$ cat src/rtl/fft_ctrl_pkg.sv
// Shared definitions for the FFT frame controller: controller state encoding
// and the bit layout of the word sent on the FFT core config channel.
package fft_ctrl_pkg;

   // Controller states; IDLE must stay 0 so the reset value is the idle state.
   typedef enum logic [1:0] {
      ST_IDLE   = 2'd0,
      ST_CFG    = 2'd1,
      ST_STREAM = 2'd2,
      ST_DONE   = 2'd3
   } fft_state_e;

   // Config word layout: bit 0 selects forward/inverse, the scaling schedule
   // sits directly above it, remaining upper bits are zero padding.
   localparam int CFG_FWD_BIT = 0;
   localparam int CFG_SCH_LSB = 1;

endpackage

$ cat src/rtl/fft_frame_ctrl.sv
// FFT frame controller: sends one config word to the FFT core, then passes
// upstream samples through with zero latency, framing them into NFFT-sample
// frames with tlast, for a programmed number of frames or until aborted.
module fft_frame_ctrl
   import fft_ctrl_pkg::*;
#(
   parameter int NFFT   = 1024,
   parameter int DATA_W = 64,
   parameter int CFG_W  = 24,
   parameter int SCH_W  = 10,
   parameter int FCNT_W = 16
) (
   input  logic              aclk,
   input  logic              aresetn,
   input  logic              start,
   input  logic              fwd_inv,
   input  logic [SCH_W-1:0]  scale_sch,
   input  logic [FCNT_W-1:0] num_frames,
   input  logic              abort,
   input  logic [DATA_W-1:0] s_axis_tdata,
   input  logic              s_axis_tvalid,
   output logic              s_axis_tready,
   output logic [DATA_W-1:0] m_axis_data_tdata,
   output logic              m_axis_data_tvalid,
   input  logic              m_axis_data_tready,
   output logic              m_axis_data_tlast,
   output logic [CFG_W-1:0]  m_axis_config_tdata,
   output logic              m_axis_config_tvalid,
   input  logic              m_axis_config_tready,
   input  logic              event_tlast_unexpected,
   input  logic              event_tlast_missing,
   output logic              busy,
   output logic              done,
   output logic [FCNT_W-1:0] frames_done,
   output logic              err
);

   localparam int CNT_W = $clog2(NFFT);
   localparam logic [CNT_W-1:0] CNT_LAST = CNT_W'(NFFT - 1);

   fft_state_e        state_q, state_d;
   logic [CNT_W-1:0]  cnt_q, cnt_d;
   logic              fwd_q, fwd_d;
   logic [SCH_W-1:0]  sch_q, sch_d;
   logic [FCNT_W-1:0] nfr_q, nfr_d;
   logic [FCNT_W-1:0] frames_q, frames_d;
   logic              err_q, err_d;
   logic              abort_pend_q, abort_pend_d;

   logic              in_stream;
   logic              abort_any;
   logic              stop_now;
   logic              data_open;
   logic              data_hs;
   logic              cfg_hs;
   logic              last_frame;
   logic [FCNT_W:0]   frames_inc;

   // Data-path gating: samples flow only in STREAM, and are blocked in the
   // cycle where an abort ends the run at a frame boundary.
   always_comb begin
      in_stream          = (state_q == ST_STREAM);
      abort_any          = abort | abort_pend_q;
      stop_now           = in_stream && (cnt_q == '0) && abort_any;
      data_open          = in_stream && !stop_now;
      m_axis_data_tdata  = s_axis_tdata;
      m_axis_data_tvalid = data_open & s_axis_tvalid;
      s_axis_tready      = data_open & m_axis_data_tready;
      m_axis_data_tlast  = in_stream && (cnt_q == CNT_LAST);
      data_hs            = m_axis_data_tvalid & m_axis_data_tready;
      cfg_hs             = m_axis_config_tvalid & m_axis_config_tready;
      frames_inc         = {1'b0, frames_q} + {{FCNT_W{1'b0}}, 1'b1};
      last_frame         = (frames_inc == {1'b0, nfr_q});
   end

   // Config word and status outputs, all decoded from registered state.
   always_comb begin
      m_axis_config_tdata                         = '0;
      m_axis_config_tdata[CFG_FWD_BIT]            = fwd_q;
      m_axis_config_tdata[CFG_SCH_LSB +: SCH_W]   = sch_q;
      m_axis_config_tvalid                        = (state_q == ST_CFG);
      busy                                        = (state_q != ST_IDLE);
      done                                        = (state_q == ST_DONE);
      frames_done                                 = frames_q;
      err                                         = err_q;
   end

   // Next-state logic: run sequencing, sample/frame counting, abort handling.
   always_comb begin
      state_d      = state_q;
      cnt_d        = cnt_q;
      fwd_d        = fwd_q;
      sch_d        = sch_q;
      nfr_d        = nfr_q;
      frames_d     = frames_q;
      err_d        = err_q;
      abort_pend_d = abort_pend_q;

      case (state_q)
         ST_IDLE: begin
            if (start) begin
               fwd_d        = fwd_inv;
               sch_d        = scale_sch;
               nfr_d        = (num_frames == '0) ? {{(FCNT_W-1){1'b0}}, 1'b1} : num_frames;
               frames_d     = '0;
               err_d        = 1'b0;
               cnt_d        = '0;
               abort_pend_d = 1'b0;
               state_d      = ST_CFG;
            end
         end
         ST_CFG: begin
            // An abort here only takes effect once the config word is out.
            if (abort) abort_pend_d = 1'b1;
            if (cfg_hs) state_d = ST_STREAM;
         end
         ST_STREAM: begin
            if (abort) abort_pend_d = 1'b1;
            if (stop_now) begin
               state_d = ST_DONE;
            end else if (data_hs) begin
               if (m_axis_data_tlast) begin
                  cnt_d = '0;
                  if (frames_q != '1) frames_d = frames_inc[FCNT_W-1:0];
                  if (last_frame || abort_any) state_d = ST_DONE;
               end else begin
                  cnt_d = cnt_q + 1'b1;
               end
            end
         end
         ST_DONE: begin
            abort_pend_d = 1'b0;
            state_d      = ST_IDLE;
         end
         default: state_d = ST_IDLE;
      endcase

      // Core framing events are sticky and win over the clear done by start.
      if (event_tlast_unexpected || event_tlast_missing) err_d = 1'b1;
   end

   // State and datapath registers with asynchronous reset.
   always_ff @(posedge aclk or negedge aresetn) begin
      if (!aresetn) begin
         state_q      <= ST_IDLE;
         cnt_q        <= '0;
         fwd_q        <= 1'b0;
         sch_q        <= '0;
         nfr_q        <= '0;
         frames_q     <= '0;
         err_q        <= 1'b0;
         abort_pend_q <= 1'b0;
      end else begin
         state_q      <= state_d;
         cnt_q        <= cnt_d;
         fwd_q        <= fwd_d;
         sch_q        <= sch_d;
         nfr_q        <= nfr_d;
         frames_q     <= frames_d;
         err_q        <= err_d;
         abort_pend_q <= abort_pend_d;
      end
   end

endmodule
$ cat config.mk
export PLATFORM = ihp-sg13g2
export DESIGN_NAME = fft_frame_ctrl
export DESIGN_NICKNAME = d
export VERILOG_FILES = /design/src/rtl/fft_ctrl_pkg.sv /design/src/rtl/fft_frame_ctrl.sv
export SDC_FILE = /design/constraint.sdc
export NUM_CORES = 1
export LEC_CHECK = 0
export ABC_AREA = 1
export CAP_MARGIN = 20
export CORE_MARGIN = 30
export CORE_UTILIZATION = 51
export DETAILED_ROUTE_END_ITERATION = 10
export DONT_BUFFER_PORTS = 1
export GPL_TIMING_DRIVEN = 0
export MAX_ROUTING_LAYER = Metal4
export PLACE_DENSITY = 0.68
export SYNTH_ARGS = -nofsm -noshare
export SYNTH_HDL_FRONTEND = slang
export SYNTH_SLANG_ARGS = --single-unit
$ cat constraint.sdc
create_clock -name aclk -period 2 [get_ports aclk]
set_input_delay 0.1 -clock aclk [delete_from_list [all_inputs] [get_ports aclk]]
set_output_delay 0.1 -clock aclk [all_outputs]
set_load 0.1 [all_outputs]
Word level (Yosys, flattened, before mapping). Index checks and enable logic that the tools add are counted.

Flip-flop bits (word level): 57. Input port bits: 100. Output and inout port bits: 111. Logic and storage cells: 76.

Add/sub/neg operators: 2. Eq/ne operators: 16. Multiplexer cells: 24. Bitwise operators: 5. Reduce and logical (&&, ||, !) cells: 21.

Operators with widths (number): two-way mux 16 bit (6); two-way mux 10 bit (4); case mux 16 bit (2 select lines) (1); case mux 10 bit (2 select lines) (1); adder 16 x 1 -> 17 bit, second input constant (1); equality test 17 x 16 -> 1 bit (1); logical NOT 16 bit (1); != test 16 bit, second input constant (1); two-way mux 2 bit (6); adder 10 x 1 -> 10 bit, second input constant (1); equality test 10 bit, second input constant (1); logical NOT 10 bit (1); != test 2 x 1 -> 1 bit, second input constant (4); case mux 2 bit (4 select lines) (1); nonzero test 2 bit (4); != test 2 bit, second input constant (3); != test 3 x 1 -> 1 bit, second input constant (2); AND reduction 2 bit (3); AND reduction 6 bit (1); AND reduction 5 bit (1); AND 1 bit (4); equality test 2 bit, second input constant (2); logical AND 1 bit (4); two-way mux 1 bit (4); 9 further kinds (10).

Logic depth before layout (Yosys ltp). Gate-level depths: netlist of run 1.

Word-level depth: 10. Gate-level depth with buffers: 21. Depth with buffers taken out: 20.

Least setup slack after synthesis of run 1. OpenSTA, ideal clock, no wires.

Kind: register to register. From: reg state_q[1]. To: reg frames_q[3] (netlist: frames_done[3]). Library setup time: 129 ps. Arrival time: 2292 ps. Data required time: 1871 ps. Setup slack: -422 ps. Stages on the path, launching flop included: 15. Buffers on the path: 1. Period minus slack after synthesis: 2422 ps. Cells stage by stage: dfrbpq_1 inv_1 nor2_1 inv_1 a21o_1 nor2b_1 nand2_1 nand2_1 inv_1 nor4_2 a21oi_2 inv_1 buf_4 nand4_1 o21ai_1.

Longest elaborated chain between the ends: 9. Elaborated cells between the ends (all ways): 17. Those cells by class: eq/ne (6); mux (1); bitwise (2); reduce/logical (8).

RTL lines: from (decl) (RTL line fft_frame_ctrl.sv:41) `fft_state_e state_q, state_d;`; from (signal assigned) (RTL line fft_frame_ctrl.sv:154) `state_q <= state_d;`; equality test 2 bit (RTL line fft_frame_ctrl.sv:62, fft_frame_ctrl.sv:99); logical AND 1 bit (2 in a row) (RTL line fft_frame_ctrl.sv:64) `stop_now = in_stream && (cnt_q == '0) && abort_any;`; logical NOT 1 bit (RTL line fft_frame_ctrl.sv:65) `data_open = in_stream && !stop_now;`; logical AND 1 bit (RTL line fft_frame_ctrl.sv:65); AND 1 bit (RTL line fft_frame_ctrl.sv:67) `m_axis_data_tvalid = data_open & s_axis_tvalid;`; AND 1 bit (RTL line fft_frame_ctrl.sv:70) `data_hs = m_axis_data_tvalid & m_axis_data_tready;`; != test 2 x 1 -> 1 bit (no line); AND reduction 6 bit (no line); to (signal assigned) (RTL line fft_frame_ctrl.sv:159) `frames_q <= frames_d;`; to (decl) (RTL line fft_frame_ctrl.sv:46) `logic [FCNT_W-1:0] frames_q, frames_d;`.

Several ways; a longest one is shown, not always the timed one. A chain may end at the register's enable or synchronous reset.

Final worst setup path of run 1.
From: reg cnt_q[1]. To: out m_axis_data_tlast.

Longest elaborated chain between the ends: 2.

RTL lines: from (decl) (RTL line fft_frame_ctrl.sv:42) `logic [CNT_W-1:0] cnt_q, cnt_d;`; from (signal assigned) (RTL line fft_frame_ctrl.sv:155) `cnt_q <= cnt_d;`; equality test 10 bit (RTL line fft_frame_ctrl.sv:69) `m_axis_data_tlast = in_stream && (cnt_q == CNT_LAST);`; logical AND 1 bit (RTL line fft_frame_ctrl.sv:69); to (decl) (RTL line fft_frame_ctrl.sv:26) `output logic m_axis_data_tlast,`.

Every way passes these cells.

==> impl_metrics.tcl, run 1 <==
set metrics [dict create \
    wl_per_cell_um 34.0 \
    start_util 0.526 \
    hold_depth 3 \
    fillers 498 \
    violations "fanout limit, setup timing" \
    yosysSeqAreaShare 0.465 \
    insertedDiodeCount 0 \
    tightest_slew_ns 0.964 \
    yosysTopAreaCellShare 0.465 \
    place_ws_ns -0.767 \
    portBuffers 0 \
    fin_crit_ns 2.36 \
    p_leak_nw 254 \
    clock_sinks 57 \
    drv_fanout 1 \
    yosys-top-cells-count "83 x buf_1, 57 x dfrbpq_1, 56 x nand2_1" \
    cts_tree "built" \
    multiInputGateArea_um2 2380 \
    antenna_found_initial 0 \
    die_x_um 169 \
    p_per_area_nw_per_um2 625 \
    ys_seq_elements 57 \
    timing.fmax_ghz 0.424 \
    hpwl_mm 13.6 \
    drt_pass1_iterations 5 \
    grt_max_degree 58 \
    io_pins 211 \
    clock_path_buffers 2 \
    area_growth_pct 41.0 \
    grtUsageTotal 0.139 \
    cp_data_arrival_time_ns 2.26 \
    rows 28 \
    tap_cells 0 \
    final.setup.tns_ns -4.35 \
    cp_data_required_time_ns 1.90 \
    vias 3611 \
    start_kind "flip-flop" \
    slowest_stage "nor4_2" \
    worst-r2r-cell-count 17 \
    setup_violations 21 \
    numCtsBuffers 17 \
    crit_chain "inv_4 > nor3_2 > buf_2 > inv_4 > nor2_2 > inv_2 > nor2_2 > inv_2 > nor2_2 > inv_2 > nor2_2 > inv_2 > nor2_2 > inv_2 > nor4_2" \
    netlist_instances 423 \
    clock_latency_ns 0.33 \
    nets 722 \
    hold_viol 0 \
    die_y_um 169 \
    first_global_vias 3718 \
    end_kind "output pin" \
    place_congestion 0.804 \
    finalCritPeriodShare 1.18 \
    crit_fanout 2 \
    htree_levels 4 \
    hold_path_class "in -> reg" \
    ys_warn_count 1 \
    ctsRootBufferMaster "buf_4" \
    gr-total-overflow 0 \
    fin_ws_ns -0.360 \
    yosys_most_used_dff "dfrbpq_1" \
    synth_cell_types 25 \
    vdd.ir_drop.worst_v 0.0177 \
    drive_above_1_share 0.159 \
    synth_area_um2 6010 \
    synth_area_leaders "dfrbpq_1 46%, buf_1 10%, nand2_1 6.8%" \
    clock_skew_ns 0.00661 \
    cpPeakStageDelay_ns 0.73 \
    cts.clk_slew.worst_paths_ns 0.03 \
    core_region_area_um2 11400 \
    viasPerCell 5.70 \
    seqCellArea_um2 2810 \
    first_iter_violations 298 \
    fp.dieArea_um2 28400 \
    yosys.area.top_type "dfrbpq_1" \
    yosysMostFrequentCell "buf_1" \
    drv_slew 0 \
    syn_area_per_cell_um2 14.2 \
    run_status "complete, but fails checks" \
    grt_pass1_wl_mm 30.5 \
    drc 0 \
    wirelength_mm 21.6 \
    slew_headroom 0.615 \
    postRouteAntennaNets 0 \
    rsz0062_at_grt "true" \
    maxCapViolations 0 \
    crit_type "reg -> out" \
]
final cells by class:
| type | count | share of cell area |
|---|---|---|
| plain buffers | 86 | 0.0784 |
| clock buffers | 24 | 0.0523 |
| clock inverters | 7 | 0.00450 |
| inverters | 51 | 0.0383 |
| multi-input cells | 227 | 0.280 |
| flip-flops and latches | 57 | 0.331 |
| tie cells | 13 | 0.0111 |
| repair buffers | 169 | 0.204 |
cells in the final DEF, fill, tap and decap left out:
cell type,n
nor3_2,8
dfrbpq_1,50
nand2_1,49
buf_4,3
inv_1,42
nor2b_1,2
nor3_1,7
xor2_1,5
nor4_1,5
a21o_1,3
nor2b_2,2
dlygate4sd3_1,34
dfrbpq_2,7
buf_2,17
nand2_2,10
buf_8,25
nand3_1,23
inv_4,5
inv_2,11
nand2b_1,5
buf_16,1
mux2_1,20
nor2_1,18
o21ai_1,26
tielo,13
a22oi_1,1
xnor2_1,8
a21oi_1,7
nor4_2,2
nor2_2,8
buf_1,199
a21oi_2,2
nand4_1,16
final timing paths:
check                                    start                 to  slack, ns
worst max register to register  frames_done[0]         state_q[0]      -0.29
min in group asynchronous              aresetn         state_q[1]       0.47
worst min register to register       nfr_q[14]          nfr_q[14]       0.32
max in group asynchronous              aresetn           cnt_q[2]       0.94
worst max-delay path                  cnt_q[1]  m_axis_data_tlast      -0.36
worst min-delay path             s_axis_tvalid           cnt_q[0]       0.09
metrics by stage:
| stage | instances | util | total power, mW | instance area (um^2) | hold slack (ns) |
|---|---|---|---|---|---|
| floorplan | 435 | - | 3.62 | 6120 | 0.197 |
| global route | 634 | 0.741 | 5.47 | 8470 | 0.0608 |
| detailed placement | 443 | 0.540 | 3.86 | 6180 | 0.205 |
| global placement | 435 | 0.535 | 3.81 | 6120 | 0.199 |
| CTS | 652 | 0.740 | 5.16 | 8460 | 0.0304 |
| finish | 634 | 0.741 | 5.29 | 8470 | 0.0923 |
power by group:
| group | total [mW] | internal [mW] | switching, mW |
|---|---|---|---|
| registers | 2.61 | 2.02 | 0.592 |
| logic | 1.64 | 0.599 | 1.04 |
| clock network | 1.04 | 0.652 | 0.385 |
cells by family after synthesis:
kind of cell	Yosys count	synth area share
AND/OR/NAND/NOR	155	0.223
multiplexers	20	0.0604
AO/OA/AOI/OAI	39	0.0619
buffers and inverters	138	0.158
flip-flops	57	0.465
XOR/XNOR	13	0.0314
other	1	0.00121
sequential cells by signal, indices dropped and copies added (netlist names):
| name | count |
|---|---|
| fwd_q | 1 |
| state_q | 2 |
| cnt_q | 10 |
| err | 1 |
| sch_q | 10 |
| nfr_q | 16 |
| frames_done | 16 |
| abort_pend_q | 1 |
worst max-delay path, delay by kind of cell (launching register included):
kind | cells | cell delay [ns]
buffers and inverters | 8 | 0.44
flip-flops | 1 | 0.21
AND/OR/NAND/NOR | 7 | 1.27
repair_timing:
item,in CTS,in global routing
setup buffers,148,14
endpoints found under the setup margin,28,28
pin swaps,14,16
hold buffers,34,0
resized for setup,47,35
hold endpoints to repair,90,0
per-layer routing:
metal	share of wire	track usage	wire (um)	vias to the layer above
Metal1	-	-	-	1741
Metal2	0.51	0.257	11000	1657
Metal3	0.41	0.145	8930	213
Metal4	0.077	0.0142	1650	0
Metal5	0	-	0	-
Power figures use the tool's default switching activity.
==> inputs of run 2 (changes only) <==
--- a/config.mk
+++ b/config.mk
@@ -9,6 +9,7 @@
 export CAP_MARGIN = 20
 export CORE_MARGIN = 30
 export CORE_UTILIZATION = 51
+export CTS_BUF_LIST = sg13g2_buf_4 sg13g2_buf_8
 export DETAILED_ROUTE_END_ITERATION = 10
 export DONT_BUFFER_PORTS = 1
 export GPL_TIMING_DRIVEN = 0
==> run 2 against run 1 <==
The flow still finishes with violations (fanout limit, setup timing); design area rose by 2.2%; clock skew is 0.0023 ns higher; total power increased by 0.53%; sequential power is essentially flat; count of clock-buffer cells in the layout shrank 7; largest cell class unchanged.
==> impl_metrics.tcl, run 2 (synthesis results as in run 1) <==
set metrics [dict create \
    design_power_total_mw 5.32 \
    place_area_um2 6180 \
    start_util 0.526 \
    cts.clk_slew.worst_paths_ns 0.03 \
    slew_headroom 0.617 \
    maxCapViolations 0 \
    whs_ns 0.148 \
    place_congestion 0.804 \
    violations "fanout limit, setup timing" \
    drc 0 \
    postRouteAntennaNets 0 \
    htree_levels 4 \
    dr_wl_metal3_mm 9.10 \
    vias 3697 \
    end_kind "output pin" \
    hold_viol 0 \
    p_per_area_nw_per_um2 614 \
    crit_start "cnt_q[1]" \
    gr-total-overflow 0 \
    area_growth_pct 44.2 \
    rows 28 \
    ctsRootBufferMaster "buf_4" \
    first_global_vias 3733 \
    drive_above_1_share 0.160 \
    nets 739 \
    worst-r2r-cell-count 28 \
    crit_type "reg -> out" \
    die_x_um 169 \
    clock_skew_ns 0.00889 \
    die_y_um 169 \
    place_inst 443 \
    design_area_um2 8660 \
    finalCritPeriodShare 1.18 \
    core_region_area_um2 11400 \
    mostFrequentLayoutCells "214 x buf_1, 50 x inv_1, 50 x dfrbpq_1" \
    fin_ws_ns -0.354 \
    rsz0062_at_grt "true" \
    seqCellArea_um2 2810 \
    final.setup.tns_ns -4.18 \
    r2r-start "cnt_q[1]" \
    fillers 475 \
    finalNonFillerCells 651 \
    grt_max_degree 58 \
    place_ws_ns -0.767 \
    fp.dieArea_um2 28400 \
    hpwl_mm 13.6 \
    p_leak_nw 246 \
    run_status "complete, but fails checks" \
    clock_path_buffers 2 \
    drv_fanout 1 \
    grtUsageTotal 0.138 \
    tightest_slew_ns 0.960 \
    io_pins 211 \
    wl_per_cell_um 34.0 \
    drv_slew 0 \
    crit_fanout 2 \
    first_iter_violations 256 \
    endpoint "m_axis_data_tlast" \
    multiInputGateArea_um2 2410 \
    numCtsBuffers 17 \
    mostFrequentLayoutCell "buf_1" \
    wl_metal2_mm 11.3 \
    fin_crit_ns 2.35 \
    timing.fmax_ghz 0.425 \
    wl_metal4_mm 1.68 \
    start_kind "flip-flop" \
    reg2reg_to "cnt_q[6]" \
    tap_cells 0 \
    grt_pass1_wl_mm 30.4 \
    viasPerCell 5.68 \
    vdd.ir_drop.worst_v 0.0114 \
    clock_sinks 57 \
    insertedDiodeCount 0 \
    portBuffers 0 \
    cts_tree "built" \
    antenna_found_initial 0 \
    wirelength_mm 22.1 \
    drt_pass1_iterations 4 \
    reg2reg_setup_slack_ns -0.27 \
    clock_latency_ns 0.33 \
    hold_path_class "in -> reg" \
    setup_violations 20 \
    cp_data_arrival_time_ns 2.25 \
    fin_util 0.758 \
    cp_data_required_time_ns 1.90 \
]
[run 2: cell count changes in the layout (fill, tap and decap cells not counted), sizes merged]
cell  delta
buf     +10
inv      +7
[run 2: area by class of cell]
cell class,count,share of cell area
buffer,86,0.0777
clock buffer,17,0.0453
clock inverter,14,0.00880
inverter,51,0.0373
multi-input combinational,227,0.278
sequential,57,0.324
tie,13,0.0109
timing repair buffer,186,0.218
[run 2: worst min-delay path by stage]
stage                   startpoint           end  slack [ns]  cells past startpoint
3_5_place_dp   event_tlast_missing           err        0.21                      1
6_report             s_axis_tvalid      cnt_q[0]        0.15                      5
3_3_place_gp   event_tlast_missing           err        0.20                      1
2_1_floorplan              aresetn  abort_pend_q        0.20                      0
5_1_grt              s_axis_tvalid      cnt_q[0]        0.13                      5
4_1_cts              s_axis_tvalid      cnt_q[0]        0.03                      3
[run 2: timing repair]
action                                  4_1_cts  5_1_grt
pin swaps                                    14       24
resized for setup                            47       46
hold buffers                                 34        0
endpoints found under the setup margin       28       27
setup buffers                               148       44
hold endpoints to repair                     90        0
[run 2: power breakdown]
part           internal, mW  switching [mW]
Clock                 0.623           0.386
Combinational         0.637            1.06
Sequential             2.02           0.593
[run 2: worst max-delay path, stage by stage, from the launching register on]
cell,delay [ns]
dfrbpq_2,0.21
inv_4,0.03
nor3_2,0.11
buf_2,0.11
inv_4,0.03
nor2_2,0.07
inv_2,0.04
nor2_2,0.06
inv_2,0.06
nor2_2,0.11
inv_2,0.05
nor2_2,0.06
buf_2,0.10
inv_2,0.04
nor2_2,0.07
inv_2,0.04
nor4_2,0.72
[run 2: layer usage]
layer,track usage,vias to the layer above,part of all wire
Metal2,0.250,1713,0.51
Metal4,0.0175,0,0.076
Metal5,-,-,0
Metal1,-,1777,-
Metal3,0.145,207,0.41
==> inputs of run 3 (changes only) <==
--- a/config.mk
+++ b/config.mk
@@ -7,14 +7,16 @@
 export LEC_CHECK = 0
 export ABC_AREA = 1
 export CAP_MARGIN = 20
+export CELL_PAD_IN_SITES_DETAIL_PLACEMENT = 1
+export CELL_PAD_IN_SITES_GLOBAL_PLACEMENT = 2
 export CORE_MARGIN = 30
-export CORE_UTILIZATION = 51
+export CORE_UTILIZATION = 30
 export CTS_BUF_LIST = sg13g2_buf_4 sg13g2_buf_8
 export DETAILED_ROUTE_END_ITERATION = 10
 export DONT_BUFFER_PORTS = 1
 export GPL_TIMING_DRIVEN = 0
 export MAX_ROUTING_LAYER = Metal4
-export PLACE_DENSITY = 0.68
+export PLACE_DENSITY = 0.7
 export SYNTH_ARGS = -nofsm -noshare
 export SYNTH_HDL_FRONTEND = slang
 export SYNTH_SLANG_ARGS = --single-unit
==> run 3 against run 2 <==
The flow finishes with violations (hold timing, fanout limit, setup timing); worst setup slack improved by 0.038 ns; sequential power about the same; routed wire length increased by 2.0%; via count decreased by 11%; non-clock buffer count decreased by 44; clock skew increased by 0.00097 ns; maximum frequency increased by 1.6%; combinational power decreased by 9%; first-iteration DRC count decreased by 34%; critical path type is now reg -> reg; critical endpoint is now frames_done[13].
==> impl_metrics.tcl, run 3 (synthesis results as in run 1) <==
set metrics [dict create \
    finalCritPeriodShare 1.16 \
    first_global_vias 3674 \
    vias 3301 \
    r2r-start "frames_done[0]" \
    vdd.ir_drop.worst_v 0.0110 \
    reg2reg_to "frames_done[13]" \
    p_leak_nw 708 \
    setup_violations 20 \
    reg2reg_setup_slack_ns -0.32 \
    drv_fanout 1 \
    core_region_area_um2 19700 \
    cts_tree "built" \
    rows 37 \
    clock_sinks 57 \
    clock_path_buffers 2 \
    p_clk_frac 0.199 \
    mostFrequentLayoutCells "172 x buf_1, 50 x dfrbpq_1, 49 x inv_1" \
    place_area_um2 6180 \
    htree_levels 4 \
    end_kind "flip-flop" \
    hold_path_class "in -> async" \
    maxCapViolations 0 \
    net-switching-power_mw 1.94 \
    clock_latency_ns 0.23 \
    cp_data_required_time_ns 2.09 \
    sw_frac_of_total 0.376 \
    drc 0 \
    wl_per_cell_um 37.1 \
    p_int_mw 3.22 \
    drive_above_1_share 0.164 \
    drt_pass1_iterations 4 \
    whs_ns -0.0114 \
    drv_slew 0 \
    cts.clk_slew.worst_paths_ns 0.03 \
    numCtsBuffers 17 \
    p_per_area_nw_per_um2 623 \
    postRouteAntennaNets 0 \
    hold_viol 31 \
    antenna_found_initial 0 \
    crit_fanout 8 \
    wirelength_mm 22.6 \
    die_x_um 202 \
    start_util 0.304 \
    ctsRootBufferMaster "buf_8" \
    wl_metal2_mm 12.6 \
    place_congestion 0.872 \
    start_kind "flip-flop" \
    fin_ws_ns -0.316 \
    grtUsageTotal 0.104 \
    mostFrequentLayoutCell "buf_1" \
    seqPwrFrac 0.505 \
    fp.dieArea_um2 40600 \
    insertedDiodeCount 0 \
    portBuffers 0 \
    die_y_um 202 \
    nets 695 \
    dr_wl_metal3_mm 9.38 \
    area_growth_pct 37.8 \
    design_area_um2 8280 \
    viasPerCell 5.43 \
    tightest_slew_ns 0.932 \
    grt_max_degree 58 \
    timing.fmax_ghz 0.432 \
    run_status "complete, but fails checks" \
    worst-r2r-cell-count 18 \
    tap_cells 0 \
    wl_metal4_um 544 \
    hpwl_mm 16.3 \
    clock_skew_ns 0.00986 \
    grt_pass1_wl_mm 31.6 \
    cp_data_arrival_time_ns 2.41 \
    violations "hold timing, fanout limit, setup timing" \
    fin_util 0.419 \
    fin_crit_ns 2.32 \
    p_comb_frac 0.296 \
    first_iter_violations 168 \
    slew_headroom 0.628 \
    gr-total-overflow 0 \
    rsz0062_at_grt "true" \
    io_pins 211 \
    crit_type "reg -> reg" \
]
==> run 3: changes by cell type in the layout (fill, tap and decap cells not counted), sizes merged <==
cell | previous run | this run
buf | 255 | 214
dlygate4sd3 | 34 | 31
inv | 65 | 66
==> run 3: layout make-up <==
class / count / area [um^2]
multi-input combinational: 227 / 2380
clock buffer: 17 / 401
sequential: 57 / 2810
inverter: 51 / 319
buffer: 87 / 679
tie: 13 / 94.3
fill: 1449 / 11500
clock inverter: 15 / 81.6
timing repair buffer: 141 / 1520
==> run 3: what timing repair did <==
item,4_1_cts,5_1_grt
setup buffers,110,24
hold endpoints to repair,30,4
gates resized for setup,53,26
pin swaps,15,14
hold buffers,30,1
endpoints found under the setup margin,30,23
==> run 3: worst max path at each step <==
| stage | startpoint | to | slack, ns | cells after the start |
|---|---|---|---|---|
| final | frames_done[0] | frames_done[13] | -0.32 | 18 |
| after global routing | frames_done[0] | frames_done[13] | -0.47 | 19 |
| after CTS | frames_done[0] | state_q[0] | -0.23 | 20 |
| after detailed placement | state_q[1] | frames_done[2] | -1.03 | 15 |
| after global placement | state_q[1] | frames_done[4] | -0.78 | 14 |
| after floorplan | frames_done[0] | state_q[1] | -0.02 | 15 |
==> run 3: layer usage <==
metal,track usage,share of wire
Metal5,-,0
Metal4,0.00744,0.024
Metal3,0.110,0.42
Metal2,0.192,0.56
==> run 3: power groups by stage <==
stage	Sequential, mW	Clock, mW	Combinational (mW)
after floorplan	2.54	0	1.08
after global placement	2.61	0	1.26
after detailed placement	2.61	0	1.31
after CTS	2.61	1.04	1.52
after global routing	2.63	1.09	1.66
final	2.60	1.03	1.53
==> run 3: worst max-delay path, cell delays in order, from the launching register on <==
cell and delay (ns):
dfrbpq_2 0.34, buf_8 0.14, nand2_2 0.06, nor3_2 0.13, nand4_1 0.11, buf_2 0.13
nor3_2 0.13, nand3_1 0.14, buf_2 0.13, nor3_2 0.12, nand3_1 0.13, buf_1 0.12
nor2_2 0.06, inv_2 0.04, a21oi_2 0.09, inv_2 0.05, buf_4 0.09, buf_16 0.08
o21ai_1 0.09
==> run 3: metrics by stage <==
| step | total power, mW | cells | setup slack, ns | TNS [ns] | hold slack, ns |
|---|---|---|---|---|---|
| floorplan | 3.62 | 435 | -0.0158 | -0.0298 | 0.197 |
| global placement | 3.87 | 435 | -0.778 | -15.10 | 0.198 |
| detailed placement | 3.92 | 443 | -1.03 | -18.52 | 0.209 |
| CTS | 5.17 | 612 | -0.235 | -2.58 | 0.000379 |
| global route | 5.39 | 608 | -0.466 | -8.11 | 0.000582 |
| finish | 5.16 | 608 | -0.316 | -5.25 | -0.0114 |
